## config.mk

```make
export PLATFORM = asap7
export DESIGN_NAME = alu_result_fifo
export DESIGN_NICKNAME = d
export VERILOG_FILES = /design/src/rtl/alu_result_fifo.sv
export SDC_FILE = /design/constraint.sdc
export NUM_CORES = 1
export LEC_CHECK = 0
export ABC_AREA = 1
export BUFFER_PORTS_ARGS = -buffer_cell BUFx2_ASAP7_75t_R
export CORE_MARGIN = 2
export CORE_UTILIZATION = 50
export CORNER = BC
export DETAILED_ROUTE_END_ITERATION = 12
export HOLD_SLACK_MARGIN = 2.0
export PLACE_DENSITY_LB_ADDON = 0.1
export SETUP_SLACK_MARGIN = 5.0
export SYNTH_ARGS = -nofsm -noshare
export SYNTH_HDL_FRONTEND = slang
export SYNTH_SLANG_ARGS = --single-unit
```

## constraint.sdc

```tcl
# times in ps, capacitances in fF
create_clock -name clk -period 240 [get_ports clk]
set_input_delay 36 -clock clk [delete_from_list [all_inputs] [get_ports clk]]
set_output_delay 36 -clock clk [all_outputs]
set_load 1 [all_outputs]
```

## src/rtl/alu_result_fifo.sv

```systemverilog
// alu_result_fifo: first-word-fall-through FIFO for ALU result/op-code pairs.
// Holds DEPTH entries of {op, y}, exposes the head combinationally, and keeps
// a saturating count of cycles in which a producer was refused.
// Optional zero/negative head flags are built only when ALU_RESULT_FLAGS_EN
// is defined; otherwise out_zero and out_neg are constant 0.
module alu_result_fifo #(
  parameter int DEPTH = 4,
  parameter int CW    = $clog2(DEPTH) + 1
) (
  input  logic          clk,
  input  logic          rst,
  input  logic          in_valid,
  output logic          in_ready,
  input  logic [31:0]   in_y,
  input  logic [2:0]    in_op,
  output logic          out_valid,
  input  logic          out_ready,
  output logic [31:0]   out_y,
  output logic [2:0]    out_op,
  output logic          out_zero,
  output logic          out_neg,
  output logic [CW-1:0] count,
  output logic [7:0]    stall_cnt
);

  localparam int            AW   = $clog2(DEPTH);
  localparam logic [AW-1:0] LAST = AW'(DEPTH - 1);
  localparam logic [CW-1:0] FULL = CW'(DEPTH);

  // Each entry is {op, y}; no reset on the array, stale data is never visible.
  logic [34:0]   mem [DEPTH];
  logic [AW-1:0] wr_ptr;
  logic [AW-1:0] rd_ptr;
  logic          push;
  logic          pop;
  logic [34:0]   head;

  // A full FIFO refuses a push even when the head is popped in the same cycle.
  assign in_ready  = (count != FULL);
  assign out_valid = (count != '0);
  assign push      = in_valid && in_ready;
  assign pop       = out_valid && out_ready;
  assign head      = mem[rd_ptr];

  // Write accepted entries at the tail; reset cycles discard the push.
  always_ff @(posedge clk) begin
    if (push && !rst) begin
      mem[wr_ptr] <= {in_op, in_y};
    end
  end

  // Pointer and occupancy bookkeeping; pointers wrap from DEPTH-1 to 0.
  always_ff @(posedge clk) begin
    if (rst) begin
      wr_ptr <= '0;
      rd_ptr <= '0;
      count  <= '0;
    end else begin
      if (push) begin
        wr_ptr <= (wr_ptr == LAST) ? '0 : wr_ptr + 1'b1;
      end
      if (pop) begin
        rd_ptr <= (rd_ptr == LAST) ? '0 : rd_ptr + 1'b1;
      end
      unique case ({push, pop})
        2'b10:   count <= count + 1'b1;
        2'b01:   count <= count - 1'b1;
        default: count <= count;
      endcase
    end
  end

  // Count refused push attempts, holding at 255.
  always_ff @(posedge clk) begin
    if (rst) begin
      stall_cnt <= '0;
    end else if (in_valid && !in_ready && (stall_cnt != '1)) begin
      stall_cnt <= stall_cnt + 1'b1;
    end
  end

  // Head presentation, forced to zero while the FIFO is empty.
  always_comb begin
    out_y  = '0;
    out_op = '0;
    if (out_valid) begin
      out_y  = head[31:0];
      out_op = head[34:32];
    end
  end

`ifdef ALU_RESULT_FLAGS_EN
  // Head status flags, qualified by out_valid.
  always_comb begin
    out_zero = out_valid && (out_y == '0);
    out_neg  = out_valid && out_y[31];
  end
`else
  assign out_zero = 1'b0;
  assign out_neg  = 1'b0;
`endif

endmodule

```

==> metrics.md, run 1 <==
| Metric | Value |
|---|---|
| Non-Filler Instances | `1044` |
| Final Cycle Share | `102.7%` |
| CP required | `204 ps` |
| Die Y-Extent | `18.40 um` |
| Worst slew pin tran | `66.10 ps` |
| R2R Setup Slk | `18 ps` |
| Sequential share of the synthesized area | `44.16%` |
| Yosys top cell area share | `44.16%` |
| Clock latency on the worst-skew pair | `62 ps` |
| Final #Nets | `966` |
| Flops & latches, synth | `157` |
| Pwr dens | `40580 nW/um^2` |
| Fmax achieved | `4.058 GHz` |
| Number of diodes | `0` |
| Post-Syn Area | `103.7 um^2` |
| CTS Buffer Depth | `2` |
| Syn Area/Cell | `0.1341 um^2` |
| Ratio of cells with drive above 1 in the final layout | `41.81%` |
| Crit path DAT | `210 ps` |
| Leakage | `78.47 nW` |
| Hold/Removal Path Class | `input pin to register` |
| Post-DP HPWL | `1366 um` |
| Final hold violation count | `0` |
| First-pass GRT wire length | `3468 um` |
| Syn-to-layout area delta | `20.00%` |
| Max FO, Critical Path | `38` |
| Row Count | `52` |
| Initial Util | `51.60%` |
| Gr usage total | `7.730%` |
| Rel. slew slack | `79.34%` |
| Inserted Clock Buffers | `17` |
| Core Box Area | `200.9 um^2` |
| Share of power burned in registers | `38.6%` |
| Combinational Power Share | `40.3%` |
| Status | `finished with violations` |
| Worst Clk Skew | `4.187 ps` |
| Setup violations, final | `34` |
| CTS tree | `built` |
| DR iter-0 viols | `152` |
| Crit start category | `register` |
| Chip Width | `18.40 um` |
| Total gr overflow | `0` |
| Die ar. | `338.5 um^2` |
| MaxCap Viol Count | `0` |
| Switching portion of total power | `31.52%` |
| Hold WS | `4.396 ps` |
| RSZ-0062 raised after global routing | `true` |
| Final Power | `5.048 mW` |
| Synth area leader | `DFFHQNx1` |
| Library cells used by synthesis | `23` |
| Port-buffer cells | `86` |
| Yosys warns | `1` |
| Via count | `7234` |
| Worst setup EP type | `output pin` |
| Failing checks | `setup timing` |
| Switching power | `1.591 mW` |
| Worst vdd ir | `11440 uV` |
| Max Transition Viols Final | `0` |
| Number of routed nets with antenna violations | `0` |
| Worst setup path class | `register to output pin` |
| Gpl congestion | `0.5333` |
| Clock share of power | `21.1%` |
| Drt total wl | `2156 um` |
| Clk slew on worst S/H paths | `13 ps` |
| DP Cell Count | `933` |
| Cells after Synth | `773` |
| Drt first pass iters | `2` |
| H-tree Lvls | `4` |
| Setup_tns | `-111.8 ps` |
| Min Tclk post-route | `246.4 ps` |
| Root buffer cell | `BUFx4` |
| Filler Cells Inserted | `1043` |
| Largest net degree at the start of global routing | `45` |
| Num Clock Sinks | `157` |
| Vias in the first global route | `6860` |
| DRC errors left | `0` |
| Vias per cell | `6.929` |
| Num ports | `89` |
| Synth top area cells | `DFFHQNx1 44%, AO21x1 12%, OA21x2 11%` |
| Int Power | `3.456 mW` |
| Average wire per standard cell | `2.065 um` |
| Setup ws final | `-6.400 ps` |
-- layout by cell type (no fill, tap or decap), drive strengths merged --
master	n
AND2	6
AND3	1
AO21	178
AOI21	45
BUF	212
CKINVDC	2
DFFHQN	157
INV	32
NAND2	123
NAND3	3
NOR2	54
OA21	108
OAI21	12
TIELO	2
XOR2	5
-- power groups by stage --
stage                     clock, mW  combinational [mW]  sequential (mW)
after detailed placement          0                1.89             1.98
after CTS                      1.07                2.02             1.95
after global routing           1.10                2.14             1.97
final                          1.06                2.04             1.95
after floorplan                   0                1.52             1.96
after global placement            0                1.88             1.98
-- synthesized netlist by cell type (all sizes together) --
cell / n
NAND3: 3
BUF: 56
DFFHQN: 157
NAND2: 123
OAI21: 12
AO21: 178
NOR2: 54
AND3: 1
OA21: 108
AOI21: 45
AND2: 6
XOR2: 5
INV: 24
TIELO: 1
-- repair_timing --
item / CTS / global route
resized for setup: 40 / 7
gates cloned: 2 / 0
endpoints found under the setup margin: 36 / 36
pin swaps: 8 / 5
hold buffers: 49 / 20
endpoints found under the hold margin: 143 / 56
setup buffers: 4 / 4
-- cell families after synthesis --
| logic type | after synthesis | share of synthesized area, % |
|---|---|---|
| XOR/XNOR | 5 | 0.7736 |
| AO/OA/AOI/OAI | 343 | 32.55 |
| buffers and inverters | 80 | 5.977 |
| flip-flops | 157 | 44.16 |
| other | 1 | 0.04219 |
| AND/OR/NAND/NOR | 187 | 16.50 |
-- stage by stage --
| step | setup slack, ps | cell area (um^2) | utilization, % |
|---|---|---|---|
| after floorplan | 48.77 | 103.7 | - |
| after global placement | 30.64 | 110.8 | 55.15 |
| after detailed placement | 27.75 | 110.8 | 55.15 |
| after CTS | -6.286 | 122.5 | 60.95 |
| after global routing | -13.98 | 124.4 | 61.92 |
| final | -6.400 | 124.4 | 61.92 |
-- per-layer routing --
layer | share of wire (%) | wire, um | up-vias | GRT usage, %
M2 | 40 | 870 | 3928 | 17.47
M3 | 48 | 1025 | 331 | 15.27
M1 | - | - | 2902 | -
M7 | 0 | 0 | - | 0
M6 | 0 | 0 | 0 | 0
M4 | 8.9 | 191 | 73 | 2.731
M5 | 3.2 | 69 | 0 | 2.150
-- flip-flops by register name (all words and copies together) (netlist names), named ones only --
name,cells
mem,140
wr_ptr,2
count,3
stall_cnt,8
rd_ptr,2
-- worst max-delay path, cell delays in order (launching register included) --
cell and delay, ps:
DFFHQNx2 50, BUFx6f 28, AO21x1 22, AO21x1 19, AOI21x1 8, BUFx2 15
-- final timing paths --
path | startpoint | end | depth (start not counted)
setup / recovery | register | out_y[16] | 5
hold reg to reg | mem[3][16] | mem[3][16] | 2
setup reg to reg | count[1] | mem[0][16] | 8
hold / removal | in_y[22] | mem[2][22] | 3
-- cell type report --
type	count	area [um^2]	share of cell area [%]
inverters	24	1.166	0.9376
multi-input cells	535	51.70	41.56
well taps	104	3.033	2.438
repair buffers	190	16.10	12.94
tie cells	2	0.08748	0.07032
clock inverters	10	1.458	1.172
flip-flops and latches	157	45.82	36.84
clock buffers	22	5.030	4.044
(Power assumes the default switching activity.)
==> run 2, diff against run 1 <==
- clock period: 240 -> 280 ps (I/O delays scaled with it)
==> run 2 against run 1 <==
  * The flow now finishes without violations
  * Count of clock-buffer cells in the layout rose by 2
  * Global-route usage down 0.31 points
  * Utilization fell by 1.9 points
  * First-iteration DRC count decreased by 21%
  * Critical endpoint is now out_y[27]
==> metrics.md, run 2 (synthesis gave the netlist of run 1 again) <==
| Metric | Value |
|---|---|
| Row Count | `52 (unchanged)` |
| Slowest-stage cell, CP | `DFFHQNx2` |
| Post-DP HPWL | `1346 um (-1.4%)` |
| R2R Setup Slk | `44 ps (+27 ps)` |
| Most frequent cells in the layout | `155 x DFFHQNx1, 144 x AO21x1, 122 x BUFx2` |
| Syn-to-layout area delta | `16.26%` |
| CTS Buffer Depth | `2 (unchanged)` |
| Setup ws final | `15.16 ps (+21.56 ps)` |
| Setup_tns | `0 ps (+111.8 ps)` |
| Num ports | `89 (unchanged)` |
| Vias per cell | `6.966 (+0.53%)` |
| Die Y-Extent | `18.40 um (unchanged)` |
| Core Box Area | `200.9 um^2 (unchanged)` |
| Final hold violation count | `0 (unchanged)` |
| MaxCap Viol Count | `0 (unchanged)` |
| Status | `finished, final reports clean` |
| Gr usage total | `7.419% (-0.31 points)` |
| Inserted Clock Buffers | `17 (unchanged)` |
| DRC errors left | `0 (unchanged)` |
| CP required | `238 ps (+34 ps)` |
| Setup violations, final | `0 (-100%)` |
| Clk slew on worst S/H paths | `14 ps (about the same)` |
| WP buf/inv | `2 (unchanged)` |
| Port-buffer cells | `86 (unchanged)` |
| Max reg flops | `140 (unchanged)` |
| Filler Cells Inserted | `1067 (+2.3%)` |
| Largest net degree at the start of global routing | `71 (+58%)` |
| Max incr delay on CP | `46 ps (-4 ps)` |
| Critical path depth in cells | `5 (unchanged)` |
| Number of diodes | `0 (unchanged)` |
| H-tree Lvls | `4 (unchanged)` |
| Hold/Removal Path Class | `input pin to register` |
| Initial Util | `51.60% (unchanged)` |
| Biggest regs | `mem (140), stall_cnt (8), count (3)` |
| Final Cycle Share | `94.59%` |
| First-pass GRT wire length | `3365 um (-3.0%)` |
| Max Transition Viols Final | `0 (unchanged)` |
| Pwr dens | `35870 nW/um^2 (-12%)` |
| Drt first pass iters | `3 (+1)` |
| Via count | `6966 (-3.7%)` |
| Gpl congestion | `0.5245 (-1.7%)` |
| Cells on worst reg2reg path | `8 (unchanged)` |
| Crit path DAT | `223 ps (+12 ps)` |
| Root buffer cell | `BUFx4` |
| Number of routed nets with antenna violations | `0 (unchanged)` |
| Leakage | `75.00 nW (-4.4%)` |
| DR iter-0 viols | `120 (-21%)` |
| Worst slew pin tran | `83.31 ps (+17.21 ps)` |
| Drt total wl | `2036 um (-5.6%)` |
| CTS tree | `built` |
| Most common cell on crit path | `AO21x1` |
| Total gr overflow | `0 (unchanged)` |
| Num Clock Sinks | `157 (unchanged)` |
| Worst setup path class | `register to output pin` |
| Critical path, cell by cell | `BUFx6f -> AO21x1 -> AO21x1 -> AOI21x1 -> BUFx2` |
| Footprint of the multi-input gates | `51.70 um^2 (unchanged)` |
| Hold WS | `9.042 ps (+4.646 ps)` |
| Cell family with most CP delay | `compound AO/OA/AOI/OAI gates` |
| Crit start category | `register` |
| Biggest register | `mem` |
| Worst slack, placed | `43.74 ps (+15.98 ps)` |
| Min Tclk post-route | `264.8 ps` |
| Worst r2r src | `count[1]` |
| RSZ-0062 raised after global routing | `true` |
| Final #Nets | `922 (-4.6%)` |
| Die ar. | `338.5 um^2 (unchanged)` |
| Chip Width | `18.40 um (unchanged)` |
| Clock latency on the worst-skew pair | `63 ps (about the same)` |
| Worst vdd ir | `9009 uV (-21%)` |
| Sequential Area | `45.81 um^2 (about the same)` |
| Worst setup EP type | `output pin` |
| Fmax achieved | `3.776 GHz` |
| Commonest non-fill, non-tap cell in the layout | `DFFHQNx1` |
| Worst Clk Skew | `4.977 ps (+0.7896 ps)` |
| Rel. slew slack | `73.97% (-5.4 points)` |
| R2r endpoint | `mem[1][17]` |
| Average wire per standard cell | `2.036 um (-1.4%)` |
| Worst Setup EP | `out_y[27]` |
| Max FO, Critical Path | `70 (+84%)` |
| Vias in the first global route | `6899 (+0.57%)` |
| Ratio of cells with drive above 1 in the final layout | `38.84% (-3.0 points)` |
==> run 2: power by group <==
part,switching [mW],total [mW],internal (mW),leakage (nW)
logic,0.744,1.66,0.913,45.7
clock network,0.371,0.992,0.622,6.43
registers,0.234,1.67,1.44,22.8
total,1.35,4.32,2.97,75.0
==> run 2: worst register-to-register path: cells and delay by family (launching register included) <==
| family | cells | stage delay, ps |
|---|---|---|
| and+or+nand+nor | 4 | 66 |
| buffers and inverters | 2 | 63 |
| DFF | 1 | 51 |
| AOI/OAI and AO/OA | 2 | 46 |
==> run 2: layout make-up <==
cell class | count | share of cell area (%)
inverters | 24 | 0.9557
repair buffers | 146 | 9.654
clock inverters | 8 | 1.065
tie cells | 2 | 0.07259
well taps | 104 | 2.516
multi-input cells | 535 | 42.90
clock buffers | 24 | 4.827
flip-flops and latches | 157 | 38.01
==> run 2: layer usage <==
layer,global-route usage (%),vias to the layer above,routed length (um)
M2,16.27,3797,806
M7,0,-,0
M1,-,2814,-
M4,2.548,62,156
M3,15.10,293,1013
M5,2.103,0,59
M6,0,0,0
==> run 2: worst min path at each step <==
| stage | startpoint | end | slack (ps) | cells after the start |
|---|---|---|---|---|
| 3_3_place_gp | mem[3][28] | mem[3][28] | 44 | 2 |
| 2_1_floorplan | stall_cnt[6] | stall_cnt[6] | 42 | 1 |
| 4_1_cts | in_y[7] | mem[3][7] | 7 | 3 |
| 3_5_place_dp | mem[3][13] | mem[3][13] | 44 | 2 |
| 6_report | in_y[1] | mem[0][1] | 9 | 3 |
| 5_1_grt | in_y[22] | mem[3][22] | 5 | 3 |
==> run 2: metrics by stage <==
| step | util (%) | instance area, um^2 | cells | total power, mW |
|---|---|---|---|---|
| 2_1_floorplan | - | 103.7 | 774 | 2.981 |
| 3_3_place_gp | 54.83 | 110.2 | 927 | 3.305 |
| 3_5_place_dp | 54.83 | 110.2 | 927 | 3.321 |
| 4_1_cts | 59.73 | 120.0 | 995 | 4.318 |
| 5_1_grt | 59.99 | 120.5 | 1000 | 4.468 |
| 6_report | 59.99 | 120.5 | 1000 | 4.323 |
==> run 2: timing repair <==
item                                    in CTS  in global routing
gates resized for setup                      5                  4
hold endpoints to repair                   146                  0
hold buffers                                36                  0
endpoints found under the setup margin      36                 33
setup buffers                                0                  5
pin swaps                                    0                  1
==> run 3, diff against run 2 <==
- clock period: 280 -> 310 ps (I/O delays scaled with it)
==> run 3 against run 2 <==
  * Worst hold slack lost 4.3 ps
  * Clock power down 22%
  * Highest routed layer unchanged
  * Register-to-register slack improved by 22 ps
  * First-iteration DRC count up 16%
  * Clock skew shrank 0.16 ps
  * Largest power group unchanged
  * Critical path depth unchanged
  * Global-route usage fell by 0.094 points
  * Largest cell class unchanged
  * Final cell count down 1.8%
  * Count of clock-buffer cells in the layout is 2 higher
  * Power down 13%
==> metrics.md, run 3 (synthesis gave the netlist of run 1 again) <==
| Metric | Value |
|---|---|
| Number of routed nets with antenna violations | `0 (unchanged)` |
| Via count | `6894 (-1.0%)` |
| Sequential Area | `45.80 um^2 (about the same)` |
| Drt first pass iters | `3 (unchanged)` |
| Max FO, Critical Path | `70 (unchanged)` |
| Fmax achieved | `3.424 GHz` |
| Vias per cell | `7.020 (+0.78%)` |
| Cell depth of the worst hold path | `2 (-1)` |
| Commonest non-fill, non-tap cell in the layout | `DFFHQNx1` |
| Number of diodes | `0 (unchanged)` |
| CP required | `264 ps (+26 ps)` |
| Row Count | `52 (unchanged)` |
| Cells on worst reg2reg path | `6 (-2)` |
| Leakage | `72.03 nW (-4.0%)` |
| Core Box Area | `200.9 um^2 (unchanged)` |
| Int Power | `2.591 mW (-13%)` |
| Drt total wl | `2021 um (-0.74%)` |
| Worst setup EP type | `output pin` |
| Port-buffer cells | `86 (unchanged)` |
| Switching portion of total power | `30.88% (-0.34 points)` |
| Max reg flops | `140 (unchanged)` |
| Setup ws final | `17.97 ps (+2.812 ps)` |
| Worst r2r src | `count[1]` |
| Crit path DAT | `246 ps (+23 ps)` |
| Num ports | `89 (unchanged)` |
| Worst setup path class | `register to output pin` |
| Syn-to-layout area delta | `13.29%` |
| Pwr dens | `31920 nW/um^2 (-11%)` |
| Inserted Clock Buffers | `17 (unchanged)` |
| Ratio of cells with drive above 1 in the final layout | `37.36% (-1.5 points)` |
| Setup violations, final | `0 (unchanged)` |
| Setup_tns | `0 ps (unchanged)` |
| Worst Clk Skew | `4.821 ps (-0.1560 ps)` |
| Switching power | `1.157 mW (-14%)` |
| Biggest register | `mem` |
| Max Transition Viols Final | `0 (unchanged)` |
| Hold_sp | `in_y[17]` |
| Vias in the first global route | `6588 (-4.5%)` |
| Worst slew pin tran | `140.6 ps (+57.28 ps)` |
| Most frequent cells in the layout | `156 x DFFHQNx1, 144 x AO21x1, 119 x BUFx2` |
| Biggest regs | `mem (140), stall_cnt (8), count (3)` |
| Hold EP | `mem[2][17]` |
| Clk slew on worst S/H paths | `12 ps (-2 ps)` |
| Footprint of the multi-input gates | `51.64 um^2 (-0.11%)` |
| Num Clock Sinks | `157 (unchanged)` |
| Gpl congestion | `0.5223 (-0.42%)` |
| R2R Setup Slk | `66 ps (+22 ps)` |
| Final Cycle Share | `94.20%` |
| Die ar. | `338.5 um^2 (unchanged)` |
| First-pass GRT wire length | `3297 um (-2.0%)` |
| Combinational Power Share | `39.1% (+0.8 points)` |
| Worst vdd ir | `7395 uV (-18%)` |
| Final hold violation count | `0 (unchanged)` |
| DRC errors left | `0 (unchanged)` |
| H-tree Lvls | `4 (unchanged)` |
| Worst slack, placed | `69.05 ps (+25.31 ps)` |
| Root buffer cell | `BUFx4` |
| Filler Cells Inserted | `1057 (-0.94%)` |
| MaxCap Viol Count | `0 (unchanged)` |
| Share of power burned in registers | `40.3% (+1.6 points)` |
| CTS Buffer Depth | `2 (unchanged)` |
| Setup bufs post-CTS | `0 (unchanged)` |
| Rel. slew slack | `56.06% (-18 points)` |
| Post-DP HPWL | `1314 um (-2.4%)` |
| Status | `finished, final reports clean` |
| Initial Util | `51.60% (unchanged)` |
| Hold/Removal Path Class | `input pin to register` |
| Average wire per standard cell | `2.058 um (+1.1%)` |
| CTS tree | `built` |
| Die Y-Extent | `18.40 um (unchanged)` |
| Final #Nets | `908 (-1.5%)` |
| Largest net degree at the start of global routing | `72 (+1.4%)` |
| RSZ-0062 raised after global routing | `false` |
| Gr usage total | `7.324% (-0.094 points)` |
| Min Tclk post-route | `292.0 ps` |
| Clock share of power | `20.6% (-2.4 points)` |
| Chip Width | `18.40 um (unchanged)` |
| Crit start category | `register` |
| R2r endpoint | `mem[3][12]` |
| Clock latency on the worst-skew pair | `62 ps (about the same)` |
| DR iter-0 viols | `139 (+16%)` |
| Total gr overflow | `0 (unchanged)` |
==> run 3: stage by stage <==
step	power [mW]	util (%)	hold slack, ps	cell area [um^2]	instances
global route	3.877	58.45	2.448	117.4	982
CTS	3.768	57.61	2.004	115.8	959
floorplan	2.693	-	42.36	103.7	774
finish	3.748	58.45	4.783	117.4	982
global placement	2.983	54.48	43.95	109.5	921
detailed placement	3.003	54.48	44.03	109.5	921
==> run 3: layout make-up <==
| class | count | area share, % |
|---|---|---|
| Timing Repair Buffer | 132 | 8.665 |
| Tie cell | 2 | 0.07449 |
| Tap cell | 104 | 2.582 |
| Clock inverter | 2 | 0.1241 |
| Multi-Input combinational cell | 535 | 43.97 |
| Clock buffer | 26 | 4.606 |
| Sequential cell | 157 | 38.99 |
| Inverter | 24 | 0.9808 |
==> run 3: critical path: stages (launching register included) <==
cell and delay, ps:
DFFHQNx2 44, BUFx4 53, AO21x1 29, AO21x1 18
AOI21x1 8, BUFx2 17
==> run 3: power groups by stage <==
stage / clock network, mW / registers, mW / logic (mW)
global placement: 0 / 1.53 / 1.45
detailed placement: 0 / 1.53 / 1.47
CTS: 0.779 / 1.51 / 1.48
finish: 0.773 / 1.51 / 1.47
floorplan: 0 / 1.51 / 1.18
global route: 0.802 / 1.53 / 1.55
==> run 3: per-layer routing <==
| layer | wire, um | track usage [%] | part of all wire (%) |
|---|---|---|---|
| M5 | 57 | 1.962 | 2.8 |
| M7 | 0 | 0 | 0 |
| M2 | 824 | 16.44 | 41 |
| M6 | 0 | 0 | 0 |
| M4 | 159 | 2.742 | 7.9 |
| M3 | 980 | 14.51 | 48 |
==> run 3: worst max-delay path by stage <==
| stage | startpoint | end | slack [ps] | cells past startpoint |
|---|---|---|---|---|
| 6_report | register | out_y[13] | 18 | 5 |
| 5_1_grt | register | out_y[10] | 8 | 5 |
| 4_1_cts | register | out_y[12] | 13 | 5 |
| 3_5_place_dp | rst | mem[1][16] | 69 | 7 |
| 3_3_place_gp | rst | mem[0][25] | 74 | 6 |
| 2_1_floorplan | count[2] | out_y[10] | 112 | 4 |
==> run 3: timing repair <==
action | in CTS | in global routing
setup endpoints to repair | 0 | 17
endpoints found under the hold margin | 28 | 66
resized for setup | 0 | 1
hold buffers | 10 | 23
